[src/rtl/ps2_pkg.sv]
// Shared PS/2 definitions: FSM states, frame geometry and the microsecond-to-cycle helper.
// Used by both the host transmitter and the keyboard receive path.
package ps2_pkg;

    typedef enum logic [2:0] {
        IDLE,
        INHIBIT,
        REQ,
        BITS,
        ACK,
        WAIT_IDLE
    } ps2_state_t;

    localparam int DATA_BITS   = 8;
    localparam int FRAME_EDGES = 11;

    function automatic int us_to_cycles(input int clk_hz, input int us);
        return (clk_hz / 1_000_000) * us;
    endfunction

endpackage

[src/rtl/ps2_sync_edge.sv]
// Two-flop synchroniser for a raw PS/2 pin plus a registered falling-edge pulse.
// Latency pin-to-fall_o is 3 clocks; sync flops reset high to match the idle bus.
module ps2_sync_edge (
    input  logic clk,
    input  logic rst,
    input  logic pin_i,
    output logic level_o,
    output logic fall_o
);

    logic meta_q;
    logic sync_q;
    logic prev_q;
    logic fall_q;

    always_ff @(posedge clk) begin
        if (rst) begin
            meta_q <= 1'b1;
            sync_q <= 1'b1;
            prev_q <= 1'b1;
            fall_q <= 1'b0;
        end else begin
            meta_q <= pin_i;
            sync_q <= meta_q;
            prev_q <= sync_q;
            fall_q <= prev_q & ~sync_q;
        end
    end

    assign level_o = sync_q;
    assign fall_o  = fall_q;

endmodule

[src/rtl/ps2_host_tx.sv]
// Host-to-device PS/2 transmitter: inhibit, request-to-send, 11-edge frame, ack check, watchdog.
// Accepts one byte when tx_ready is high (IDLE only); offers while busy are ignored, not queued.
module ps2_host_tx
    import ps2_pkg::*;
#(
    parameter int CLK_HZ     = 100_000_000,
    parameter int INHIBIT_US = 100,
    parameter int TIMEOUT_US = 15000
) (
    input  logic       clk,
    input  logic       rst,
    input  logic [7:0] tx_data,
    input  logic       tx_valid,
    output logic       tx_ready,
    input  logic       ps2_clk_in,
    input  logic       ps2_data_in,
    output logic       ps2_clk_oe,
    output logic       ps2_data_oe,
    output logic       busy,
    output logic       done,
    output logic       ack_err,
    output logic       timeout_err
);

    localparam int INHIBIT_CYC = us_to_cycles(CLK_HZ, INHIBIT_US);
    localparam int TIMEOUT_CYC = us_to_cycles(CLK_HZ, TIMEOUT_US);
    localparam int INH_W       = $clog2(INHIBIT_CYC);
    localparam int WD_W        = $clog2(TIMEOUT_CYC);

    logic clk_lvl, clk_fall;
    logic data_lvl, data_fall;

    ps2_sync_edge u_clk_sync (
        .clk     (clk),
        .rst     (rst),
        .pin_i   (ps2_clk_in),
        .level_o (clk_lvl),
        .fall_o  (clk_fall)
    );

    ps2_sync_edge u_data_sync (
        .clk     (clk),
        .rst     (rst),
        .pin_i   (ps2_data_in),
        .level_o (data_lvl),
        .fall_o  (data_fall)
    );

    ps2_state_t       state_q;
    logic [7:0]       byte_q;
    logic             parity_q;
    logic [3:0]       bit_idx_q;
    logic [INH_W-1:0] inh_cnt_q;
    logic [WD_W-1:0]  wd_cnt_q;
    logic             tx_ready_q, clk_oe_q, data_oe_q, busy_q, done_q;
    logic             ack_err_q, timeout_err_q;
    logic             wd_active;

    assign wd_active = (state_q == REQ) || (state_q == BITS) ||
                       (state_q == ACK) || (state_q == WAIT_IDLE);

    always_ff @(posedge clk) begin
        if (rst) begin
            state_q       <= IDLE;
            byte_q        <= '0;
            parity_q      <= 1'b0;
            bit_idx_q     <= '0;
            inh_cnt_q     <= '0;
            wd_cnt_q      <= '0;
            tx_ready_q    <= 1'b1;
            clk_oe_q      <= 1'b0;
            data_oe_q     <= 1'b0;
            busy_q        <= 1'b0;
            done_q        <= 1'b0;
            ack_err_q     <= 1'b0;
            timeout_err_q <= 1'b0;
        end else begin
            done_q <= 1'b0;
            if (wd_active) begin
                wd_cnt_q <= wd_cnt_q + 1'b1;
            end
            if (wd_active && (wd_cnt_q == WD_W'(TIMEOUT_CYC - 1))) begin
                clk_oe_q      <= 1'b0;
                data_oe_q     <= 1'b0;
                timeout_err_q <= 1'b1;
                done_q        <= 1'b1;
                busy_q        <= 1'b0;
                tx_ready_q    <= 1'b1;
                state_q       <= IDLE;
            end else begin
                case (state_q)
                    IDLE: begin
                        if (tx_valid && tx_ready_q) begin
                            byte_q        <= tx_data;
                            parity_q      <= ~^tx_data;
                            ack_err_q     <= 1'b0;
                            timeout_err_q <= 1'b0;
                            tx_ready_q    <= 1'b0;
                            busy_q        <= 1'b1;
                            clk_oe_q      <= 1'b1;
                            inh_cnt_q     <= '0;
                            state_q       <= INHIBIT;
                        end
                    end
                    INHIBIT: begin
                        inh_cnt_q <= inh_cnt_q + 1'b1;
                        // start bit goes low one cycle before the clock is released
                        if (inh_cnt_q == INH_W'(INHIBIT_CYC - 2)) begin
                            data_oe_q <= 1'b1;
                        end
                        if (inh_cnt_q == INH_W'(INHIBIT_CYC - 1)) begin
                            clk_oe_q <= 1'b0;
                            wd_cnt_q <= '0;
                            state_q  <= REQ;
                        end
                    end
                    REQ: begin
                        bit_idx_q <= '0;
                        state_q   <= BITS;
                    end
                    BITS: begin
                        if (clk_fall) begin
                            bit_idx_q <= bit_idx_q + 1'b1;
                            if (bit_idx_q < 4'(DATA_BITS)) begin
                                data_oe_q <= ~byte_q[bit_idx_q[2:0]];
                            end else if (bit_idx_q == 4'(DATA_BITS)) begin
                                data_oe_q <= ~parity_q;
                            end else begin
                                data_oe_q <= 1'b0;
                                state_q   <= ACK;
                            end
                        end
                    end
                    ACK: begin
                        if (clk_fall) begin
                            ack_err_q <= data_lvl;
                            bit_idx_q <= 4'(FRAME_EDGES);
                            state_q   <= WAIT_IDLE;
                        end
                    end
                    WAIT_IDLE: begin
                        // a data fall still in the pipe means the device has not let go yet
                        if (clk_lvl && data_lvl && !data_fall) begin
                            done_q     <= 1'b1;
                            busy_q     <= 1'b0;
                            tx_ready_q <= 1'b1;
                            state_q    <= IDLE;
                        end
                    end
                    default: state_q <= IDLE;
                endcase
            end
        end
    end

    assign tx_ready    = tx_ready_q;
    assign ps2_clk_oe  = clk_oe_q;
    assign ps2_data_oe = data_oe_q;
    assign busy        = busy_q;
    assign done        = done_q;
    assign ack_err     = ack_err_q;
    assign timeout_err = timeout_err_q;

endmodule

[config.mk]
export PLATFORM = asap7
export DESIGN_NAME = ps2_host_tx
export DESIGN_NICKNAME = d
export VERILOG_FILES = /design/src/rtl/ps2_pkg.sv /design/src/rtl/ps2_sync_edge.sv /design/src/rtl/ps2_host_tx.sv
export SDC_FILE = /design/constraint.sdc
export NUM_CORES = 1
export LEC_CHECK = 0
export BUFFER_PORTS_ARGS = -buffer_cell BUFx2_ASAP7_75t_R
export CAP_MARGIN = 15
export CORE_ASPECT_RATIO = 1.75
export CORE_MARGIN = 1
export CORE_UTILIZATION = 50
export CORNER = BC
export DETAILED_ROUTE_END_ITERATION = 12
export HOLD_SLACK_MARGIN = 3.0
export PLACE_DENSITY = 0.77
export SLEW_MARGIN = 40
export SYNTH_ARGS = -nofsm -noshare
export SYNTH_HDL_FRONTEND = slang
export SYNTH_HIERARCHICAL = 1
export SYNTH_MINIMUM_KEEP_SIZE = 0
export SYNTH_SLANG_ARGS = --single-unit
[constraint.sdc]
# times in ps, capacitances in fF
create_clock -name clk -period 640 [get_ports clk]
set_clock_uncertainty 5 [all_clocks]
set_input_delay 32 -clock clk [delete_from_list [all_inputs] [get_ports clk]]
set_output_delay 32 -clock clk [all_outputs]
set_load 2 [all_outputs]
==> results.sh, run 1 <==
export IMPL_postCtsSetupBuffers=0
export IMPL_drt_m2_wl_microns=274
export IMPL_yosys_cell_types_count=33
export IMPL_worst_slack_ps=343
export IMPL_clkTransAtPathRegs_ps=16
export IMPL_yosys_warnings=34
export IMPL_p_leak_uw=0.0333
export IMPL_globalRouteOverflowTotal=0
export IMPL_rsz0062_at_grt="false"
export IMPL_grt_max_degree=22
export IMPL_post_route_util_pct=55.9
export IMPL_arrival_ps=331
export IMPL_synth_seq_cells=66
export IMPL_final_min_clock_period_ps=297
export IMPL_layout_nets=417
export IMPL_grt_pass1_wl_microns=1340
export IMPL_core_sq_um=96.6
export IMPL_dpl_worst_slack_ps=342
export IMPL_r2r_end="wd_cnt_q[20]"
export IMPL_path_cells="XNOR2x1, OR3x1, OR4x1, OR5x1, XOR2x2, AND2x2"
export IMPL_hold_end="u_data_sync/meta_q"
export IMPL_cp_slowest_cell="DFFHQNx1"
export IMPL_timing_rr_start="state_q[2]"
export IMPL_ctsLongestPathBuffers=2
export IMPL_fillers=516
export IMPL_gp_congestion=0.535
export IMPL_final_hold_viol_count=0
export IMPL_synth_cells=386
export IMPL_min_delay_start="ps2_data_in"
export IMPL_worst_path_largest_cell_delay_ps=67
export IMPL_p_total_uw=476
export IMPL_cts_root_buf="BUFx4"
export IMPL_slew_headroom_pct=62.9
export IMPL_syn_nets=399
export IMPL_finalSetupTns_ps=0
export IMPL_io_buffer_count=19
export IMPL_cp_start_kind="flop"
export IMPL_chipWidth_microns=9.48
export IMPL_drtPass1Iterations=4
export IMPL_fin_cells=505
export IMPL_yosysSeqAreaShare_pct=39.3
export IMPL_wl_m3_microns=449
export IMPL_post_place_cells=481
export IMPL_crit_family="simple AND/OR/NAND/NOR gates"
export IMPL_async_flop_share_pct=0
export IMPL_drc=0
export IMPL_r2r_setup_slack_ps=343
export IMPL_power_frac_seq_pct=41.6
export IMPL_clk_latency_ps=47
export IMPL_power_switching_uw=155
export IMPL_setup_worst_path_end_class="flop"
export IMPL_wl_m4_microns=49
export IMPL_viasPerCell=6.42
export IMPL_fin_crit_sh_pct=46.4
export IMPL_status="completed"
export IMPL_syn_area_per_cell_sq_um=0.127
export IMPL_initial_core_util_pct=50.7
export IMPL_synthFlopType="DFFHQNx1"
export IMPL_p_clk_share_pct=26.9
export IMPL_drt_wl_total_microns=796
export IMPL_drive_gt1_share_pct=29.1
export IMPL_seqCellArea_sq_um=19.2
export IMPL_ant_nets=0
export IMPL_wl_per_cell_microns=1.58
export IMPL_power_density_mw_per_mm2=8820
export IMPL_p_int_uw=321
export IMPL_cts_made_buffers=9
export IMPL_path_class="reg2reg"
export IMPL_io_pins=20
export IMPL_max_freq_mhz=3360
export IMPL_p_comb_share_pct=31.6
export IMPL_hold_class="in2reg"
export IMPL_cts_tree="built"
export IMPL_holdPathStages=3
export IMPL_vdd_drop_max_uv=2250
export IMPL_grt_usage_pct=7.35
export IMPL_grt_pass1_vias=3218
export IMPL_clock_sinks=66
export IMPL_area_delta_synth_final_pct=10.2
export IMPL_worstMarginPinSlew_ps=119
export IMPL_multiInputGateArea_sq_um=25.7
export IMPL_n_antenna_cell=0
export IMPL_rows=48
export IMPL_dp_hpwl_microns=586
export IMPL_netSwitchingFraction_pct=32.6
export IMPL_drt_iter0_markers=66
export IMPL_die_h_microns=15.1
export IMPL_crit_required_ps=674
export IMPL_netlist_area_sq_um=48.9
export IMPL_worst_path_max_fanout=14
export IMPL_setup_viol=0
export IMPL_max_cap_violations=0
export IMPL_reg2reg_depth=6
export IMPL_slew_viol_final=0
export IMPL_design_die_area_sq_um=143
export IMPL_critPathBufInv=0
export IMPL_num_vias=3244
export IMPL_htreeDepth=3
cells by family after synthesis:
| family | count (synthesis) | synth area share [%] |
|---|---|---|
| xor gates and xnor gates | 18 | 5.99 |
| buffers and inverters | 71 | 8.16 |
| and+or+nand+nor | 153 | 28.9 |
| AOI/OAI and AO/OA | 78 | 17.6 |
| DFF | 66 | 39.3 |
worst register-to-register path, delay by kind of cell (launching register included):
kind / cells / stage delay, ps
xor gates and xnor gates: 2 / 59
DFF: 1 / 67
and+or+nand+nor: 4 / 159
worst max path at each step:
| stage | depth (start not counted) | slack, ps | endpoint | start |
|---|---|---|---|---|
| global route | 5 | 330 | wd_cnt_q[10] | state_q[2] |
| global placement | 6 | 347 | wd_cnt_q[20] | state_q[2] |
| finish | 6 | 343 | wd_cnt_q[20] | state_q[2] |
| floorplan | 8 | 404 | wd_cnt_q[20] | state_q[1] |
| detailed placement | 6 | 342 | wd_cnt_q[20] | state_q[2] |
| CTS | 6 | 345 | wd_cnt_q[20] | state_q[2] |
cell usage after synthesis, drive strengths merged, types with 13 or more instances:
cell	n	area (sq um)
AND2	15	1.37
AND3	28	2.48
AO21	23	2.01
AOI21	13	1.52
BUF	20	1.71
DFFHQN	66	19.2
INV	51	2.29
NAND2	33	2.89
OA211	18	2.10
OR2	14	1.28
OR3	29	2.54
OR4	16	1.63
layer usage:
metal | share of wire [%] | up-vias | global-route usage, %
M7 | 0 | - | 0
M6 | 0 | 0 | 0
M5 | 2.9 | 0 | 2.76
M4 | 6.2 | 24 | 2.77
M3 | 56 | 134 | 16.5
M2 | 34 | 1738 | 13.4
M1 | - | 1348 | -
cells in the final DEF, fill, tap and decap left out, types with 3 or more instances in the layout:
| master | count |
|---|---|
| OAI21x1 | 10 |
| OA21x2 | 8 |
| OR4x1 | 16 |
| NAND2x1 | 33 |
| OR5x1 | 6 |
| BUFx4 | 9 |
| OR2x2 | 12 |
| INVx1 | 49 |
| AO21x1 | 23 |
| OR3x1 | 29 |
| XOR2x2 | 6 |
| BUFx2 | 29 |
| INVx3 | 5 |
| AND2x2 | 14 |
| AND3x1 | 26 |
| AOI21x1 | 13 |
| XNOR2x1 | 3 |
| NOR2x1 | 4 |
| DFFHQNx1 | 66 |
| OA211x2 | 18 |
| AND4x1 | 5 |
| XNOR2x2 | 9 |
power groups by stage:
stage / clock (uW) / sequential [uW] / combinational [uW]
finish: 128 / 198 / 150
global route: 134 / 199 / 157
detailed placement: 0 / 203 / 149
floorplan: 0 / 194 / 151
CTS: 129 / 198 / 150
global placement: 0 / 203 / 147
final cells by class:
| class | instances | area share (%) |
|---|---|---|
| Multi-Input combinational cell | 249 | 47.6 |
| Sequential cell | 66 | 35.7 |
| Tap cell | 96 | 5.19 |
| Inverter | 51 | 4.24 |
| Timing Repair Buffer | 27 | 3.65 |
| Clock buffer | 13 | 3.22 |
| Clock inverter | 3 | 0.405 |
flip-flops by register name (all words and copies together) (netlist names):
| register | count |
|---|---|
| wd_cnt_q | 21 |
| inh_cnt_q | 14 |
| byte_q | 8 |
| bit_idx_q | 4 |
| state_q | 3 |
| ack_err | 1 |
| busy | 1 |
| done | 1 |
| parity_q | 1 |
| ps2_clk_oe | 1 |
| ps2_data_oe | 1 |
| timeout_err | 1 |
| tx_ready | 1 |
| u_clk_sync/fall_o | 1 |
| u_clk_sync/level_o | 1 |
| u_clk_sync/meta_q | 1 |
| u_clk_sync/prev_q | 1 |
| u_data_sync/fall_o | 1 |
| u_data_sync/level_o | 1 |
| u_data_sync/meta_q | 1 |
| u_data_sync/prev_q | 1 |
repair_timing:
item                      in CTS  in global routing
hold buffers                   8                  0
hold endpoints to repair       8                  0
resized for setup              0                  0
metrics by stage:
| stage | hold WS (ps) | cell area, sq um |
|---|---|---|
| floorplan | 25.3 | 48.9 |
| global placement | 25.5 | 51.4 |
| detailed placement | 26.0 | 51.4 |
| CTS | 9.43 | 54.0 |
| global route | 7.07 | 54.0 |
| finish | 10.7 | 54.0 |
Note: power is estimated with default switching activity, not from simulation.
==> run 2, diff against run 1 <==
PLACE_DENSITY = 0.8   (was 0.77)
clock period = 250 ps   (was 640 ps; I/O delays follow)
==> run 2 against run 1 <==
Sequential power up 150%. Critical path type unchanged. Non-clock buffer count grew 32. Utilization is 2.6 points higher. Worst setup slack got worse by 330 ps. Critical endpoint is now bit_idx_q[3]. Clock power grew 150%. Design area is 4.7% higher. Worst hold slack got worse by 2.6 ps. Cell count increased by 6.3%. Maximum frequency rose by 24%. Wire length grew 8.0%. Total power grew to 2.6 times the previous value. Via count increased by 5.4%.
==> results.sh, run 2 (same netlist as run 1, synthesis figures left out) <==
export IMPL_dp_hpwl_microns=630
export IMPL_path_class="reg2reg"
export IMPL_grt_max_degree=22
export IMPL_post_route_util_pct=58.5
export IMPL_p_int_uw=852
export IMPL_fin_cells=537
export IMPL_crit_top_cell="OR4x1"
export IMPL_grt_pass1_wl_microns=1410
export IMPL_cts_root_buf="BUFx4"
export IMPL_critPathBufInv=1
export IMPL_design_die_area_sq_um=143
export IMPL_crit_required_ps=278
export IMPL_clkTransAtPathRegs_ps=15
export IMPL_initial_core_util_pct=50.7
export IMPL_fin_crit_sh_pct=95.6
export IMPL_path_cells="OR4x1, OR3x1, BUFx3, OR4x1, AND2x2, AO21x1, AOI21x1"
export IMPL_grt_usage_pct=7.69
export IMPL_top_register="wd_cnt_q"
export IMPL_endpoint="bit_idx_q[3]"
export IMPL_cts_tree="built"
export IMPL_min_delay_start="tx_data[3]"
export IMPL_cts_repair_resized=0
export IMPL_gp_congestion=0.548
export IMPL_ant_nets=0
export IMPL_r2r_setup_slack_ps=11
export IMPL_startpoint="wd_cnt_q[2]"
export IMPL_p_clk_share_pct=25.3
export IMPL_p_comb_share_pct=35.5
export IMPL_holdWs_ps=8.07
export IMPL_cp_slowest_cell="OR4x1"
export IMPL_area_delta_synth_final_pct=15.4
export IMPL_drtPass1Iterations=4
export IMPL_cp_depth=7
export IMPL_die_h_microns=15.1
export IMPL_core_sq_um=96.6
export IMPL_arrival_ps=267
export IMPL_rsz0062_at_grt="false"
export IMPL_ctsLongestPathBuffers=2
export IMPL_largest_reg_flops=21
export IMPL_wl_m3_microns=502
export IMPL_power_density_mw_per_mm2=22200
export IMPL_final_min_clock_period_ps=239
export IMPL_r2r_end="bit_idx_q[3]"
export IMPL_worst_path_max_fanout=10
export IMPL_worstMarginPinSlew_ps=95.6
export IMPL_viasPerCell=6.37
export IMPL_clock_sinks=66
export IMPL_power_switching_uw=401
export IMPL_worst_slack_ps=11.1
export IMPL_max_cap_violations=0
export IMPL_status="completed"
export IMPL_cp_start_kind="flop"
export IMPL_slew_headroom_pct=70.1
export IMPL_drt_wl_total_microns=860
export IMPL_vdd_drop_max_uv=4830
export IMPL_power_frac_seq_pct=39.2
export IMPL_drive_gt1_share_pct=34.2
export IMPL_grt_pass1_vias=3436
export IMPL_dpl_worst_slack_ps=11.9
export IMPL_setup_viol=0
export IMPL_post_place_cells=500
export IMPL_final_cell_mix="DFFHQNx1 (66), INVx1 (49), BUFx2 (42)"
export IMPL_layout_nets=449
export IMPL_p_leak_uw=0.0362
export IMPL_final_hold_viol_count=0
export IMPL_drt_iter0_markers=95
export IMPL_io_buffer_count=19
export IMPL_cts_hold_buffers=21
export IMPL_slew_viol_final=0
export IMPL_postCtsSetupBuffers=0
export IMPL_wl_per_cell_microns=1.60
export IMPL_timing_rr_start="wd_cnt_q[2]"
export IMPL_max_freq_mhz=4190
export IMPL_worst_path_largest_cell_delay_ps=47
export IMPL_num_vias=3419
export IMPL_setup_worst_path_end_class="flop"
export IMPL_drc=0
export IMPL_rows=48
export IMPL_chipWidth_microns=9.48
export IMPL_reg_largest_list="wd_cnt_q (21), inh_cnt_q (14), byte_q (8)"
export IMPL_htreeDepth=3
export IMPL_drt_m2_wl_microns=289
export IMPL_n_antenna_cell=0
export IMPL_netSwitchingFraction_pct=32.0
export IMPL_globalRouteOverflowTotal=0
export IMPL_finalSetupTns_ps=0
export IMPL_hold_class="in2reg"
export IMPL_reg2reg_depth=7
export IMPL_wl_m4_microns=43
export IMPL_crit_family="simple AND/OR/NAND/NOR gates"
export IMPL_final_common_cell="DFFHQNx1"
export IMPL_io_pins=20
export IMPL_cts_made_buffers=9
export IMPL_clk_latency_ps=46
[run 2: changes by cell type in the layout (fill, tap and decap cells not counted)]
| cell | before | now |
|---|---|---|
| BUFx12 | 1 | 2 |
| BUFx2 | 29 | 42 |
| BUFx24 | 1 | 0 |
| BUFx3 | 0 | 19 |
| BUFx4f | 0 | 3 |
| INVx3 | 5 | 2 |
[run 2: cell type report]
| cell class | count | area (sq um) |
|---|---|---|
| well taps | 96 | 2.80 |
| clock buffers | 16 | 1.88 |
| fillers | 510 | 40.1 |
| inverters | 51 | 2.29 |
| repair buffers | 59 | 4.58 |
| flip-flops and latches | 66 | 19.2 |
| multi-input cells | 249 | 25.7 |
[run 2: stage by stage]
stage | instance area [sq um] | total power, uW
2_1_floorplan | 48.9 | 884
6_report | 56.5 | 1250
3_5_place_dp | 53.1 | 940
4_1_cts | 56.5 | 1250
5_1_grt | 56.5 | 1290
3_3_place_gp | 53.1 | 936
[run 2: per-layer routing]
| metal | vias to the layer above | track usage [%] | share of wire (%) |
|---|---|---|---|
| M6 | 0 | 0 | 0 |
| M4 | 26 | 2.13 | 5.0 |
| M7 | - | 0 | 0 |
| M3 | 141 | 18.4 | 58 |
| M1 | 1413 | - | - |
| M2 | 1839 | 13.4 | 34 |
| M5 | 0 | 2.88 | 2.9 |
[run 2: worst min-delay path by stage]
stage | endpoint | slack, ps | cells after the start
4_1_cts | byte_q[2] | 6 | 4
2_1_floorplan | u_clk_sync/level_o | 6 | 2
6_report | byte_q[3] | 8 | 4
3_5_place_dp | u_data_sync/level_o | 26 | 1
3_3_place_gp | u_data_sync/level_o | 25 | 1
5_1_grt | byte_q[2] | 5 | 4
[run 2: power by group through the flow]
| stage | logic (uW) | clock network [uW] | registers, uW |
|---|---|---|---|
| after global placement | 431 | 0 | 505 |
| after detailed placement | 434 | 0 | 505 |
| after global routing | 463 | 330 | 493 |
| after floorplan | 387 | 0 | 497 |
| final | 445 | 317 | 491 |
| after CTS | 443 | 319 | 491 |
[run 2: tightest hold or removal path: stages]
cell	delay (ps)
BUFx2	10
BUFx2	14
BUFx2	13
OA211x2	21
==> run 3, diff against run 2 <==
REMOVE_ABC_BUFFERS = 1   (was unset)
==> run 3 against run 2 <==
Total power fell by 1.6%. Largest cell class unchanged. First-iteration DRC count fell by 41%. Wire length fell by 5.2%.
==> results.sh, run 3 (same netlist as run 1, synthesis figures left out) <==
export IMPL_io_pins=20
export IMPL_post_route_util_pct=58.5
export IMPL_arrival_ps=271
export IMPL_crit_family="simple AND/OR/NAND/NOR gates"
export IMPL_worstMarginPinSlew_ps=88.4
export IMPL_cts_made_buffers=9
export IMPL_drt_iter0_markers=56
export IMPL_vdd_drop_max_uv=4750
export IMPL_cts_repair_resized=0
export IMPL_clkTransAtPathRegs_ps=16
export IMPL_htreeDepth=3
export IMPL_crit_top_cell="OR4x1"
export IMPL_startpoint="wd_cnt_q[1]"
export IMPL_final_min_clock_period_ps=238
export IMPL_crit_required_ps=283
export IMPL_worst_path_largest_cell_delay_ps=46
export IMPL_grt_max_degree=22
export IMPL_largest_reg_flops=21
export IMPL_status="completed"
export IMPL_cp_start_kind="flop"
export IMPL_cts_root_buf="BUFx4"
export IMPL_wl_m3_microns=468
export IMPL_grt_pass1_vias=3331
export IMPL_fin_crit_sh_pct=95.0
export IMPL_viasPerCell=6.33
export IMPL_top_register="wd_cnt_q"
export IMPL_wl_m4_microns=40
export IMPL_postCtsSetupBuffers=0
export IMPL_grt_pass1_wl_microns=1370
export IMPL_io_buffer_count=19
export IMPL_reg_largest_list="wd_cnt_q (21), inh_cnt_q (14), byte_q (8)"
export IMPL_rsz0062_at_grt="false"
export IMPL_cp_slowest_cell="OR4x1"
export IMPL_globalRouteOverflowTotal=0
export IMPL_post_place_cells=501
export IMPL_final_common_cell="DFFHQNx1"
export IMPL_clk_latency_ps=46
export IMPL_slew_headroom_pct=72.4
export IMPL_drt_wl_total_microns=815
export IMPL_grt_usage_pct=7.45
export IMPL_final_hold_viol_count=0
export IMPL_max_freq_mhz=4210
export IMPL_power_density_mw_per_mm2=21800
export IMPL_drc=0
export IMPL_drtPass1Iterations=3
export IMPL_n_antenna_cell=0
export IMPL_critPathBufInv=0
export IMPL_core_sq_um=96.6
export IMPL_path_class="reg2reg"
export IMPL_min_delay_start="tx_data[2]"
export IMPL_setup_worst_path_end_class="flop"
export IMPL_clock_sinks=66
export IMPL_die_h_microns=15.1
export IMPL_initial_core_util_pct=50.7
export IMPL_worst_path_max_fanout=10
export IMPL_drive_gt1_share_pct=34.4
export IMPL_fin_cells=538
export IMPL_gp_congestion=0.547
export IMPL_design_die_area_sq_um=143
export IMPL_path_cells="OR4x1, OR3x1, OR4x1, OR5x1, XOR2x2, AND2x2"
export IMPL_drt_m2_wl_microns=276
export IMPL_p_leak_uw=0.0362
export IMPL_cts_tree="built"
export IMPL_slew_viol_final=0
export IMPL_ant_nets=0
export IMPL_chipWidth_microns=9.48
export IMPL_max_cap_violations=0
export IMPL_rows=48
export IMPL_cts_hold_buffers=21
export IMPL_ctsLongestPathBuffers=2
export IMPL_timing_rr_start="wd_cnt_q[1]"
export IMPL_area_delta_synth_final_pct=15.3
export IMPL_final_cell_mix="DFFHQNx1 (66), INVx1 (49), BUFx2 (44)"
export IMPL_setup_viol=0
export IMPL_wl_per_cell_microns=1.51
export IMPL_dp_hpwl_microns=608
export IMPL_num_vias=3408
export IMPL_hold_class="in2reg"
export IMPL_layout_nets=450
## run 3: cell types whose count changed in the layout (fill, tap and decap cells not counted)
cell	previous run	this run
BUFx3	19	20
BUFx2	42	44
INVx3	2	3
BUFx4f	3	0
## run 3: final cells by class
cell class / count / area, sq um
multi-input cells: 249 / 25.7
clock buffers: 15 / 1.68
inverters: 51 / 2.29
fillers: 489 / 40.1
well taps: 96 / 2.80
flip-flops and latches: 66 / 19.2
clock inverters: 1 / 0.0729
repair buffers: 60 / 4.67
## run 3: metrics by stage
step / setup WS (ps) / power, uW / setup TNS [ps] / hold slack, ps / instance area (sq um)
after global placement: 13.0 / 935 / 0 / 25.5 / 53.2
final: 12.4 / 1230 / 0 / 6.05 / 56.5
after detailed placement: 10.2 / 938 / 0 / 26.0 / 53.2
after CTS: 14.1 / 1230 / 0 / 5.13 / 56.5
after floorplan: -32.3 / 846 / -437 / 2.23 / 47.2
after global routing: 8.29 / 1270 / 0 / 3.37 / 56.5
## run 3: report_power, final
group / leakage, uW / switching, uW / internal, uW
combinational: 0.0242 / 231 / 212
clock: 0.00136 / 138 / 161
sequential: 0.0106 / 28.9 / 462
## run 3: worst paths after layout
kind                        end  slack, ps  cells past startpoint
max                wd_cnt_q[20]         12                      6
min                   byte_q[2]          6                      4
max reg2reg        wd_cnt_q[20]         12                      6
min reg2reg  u_clk_sync/level_o         26                      1
## run 3: worst min-delay path: stages
cell and delay [ps]:
BUFx2 10, BUFx2 13, BUFx2 13, OA211x2 21
## run 3: layer usage
metal	up-vias	GRT usage, %	part of all wire, %
M7	-	0	0
M6	0	0	0
M5	0	3.20	3.6
M4	27	2.21	4.9
M3	104	17.2	57
M2	1861	13.3	34
M1	1416	-	-
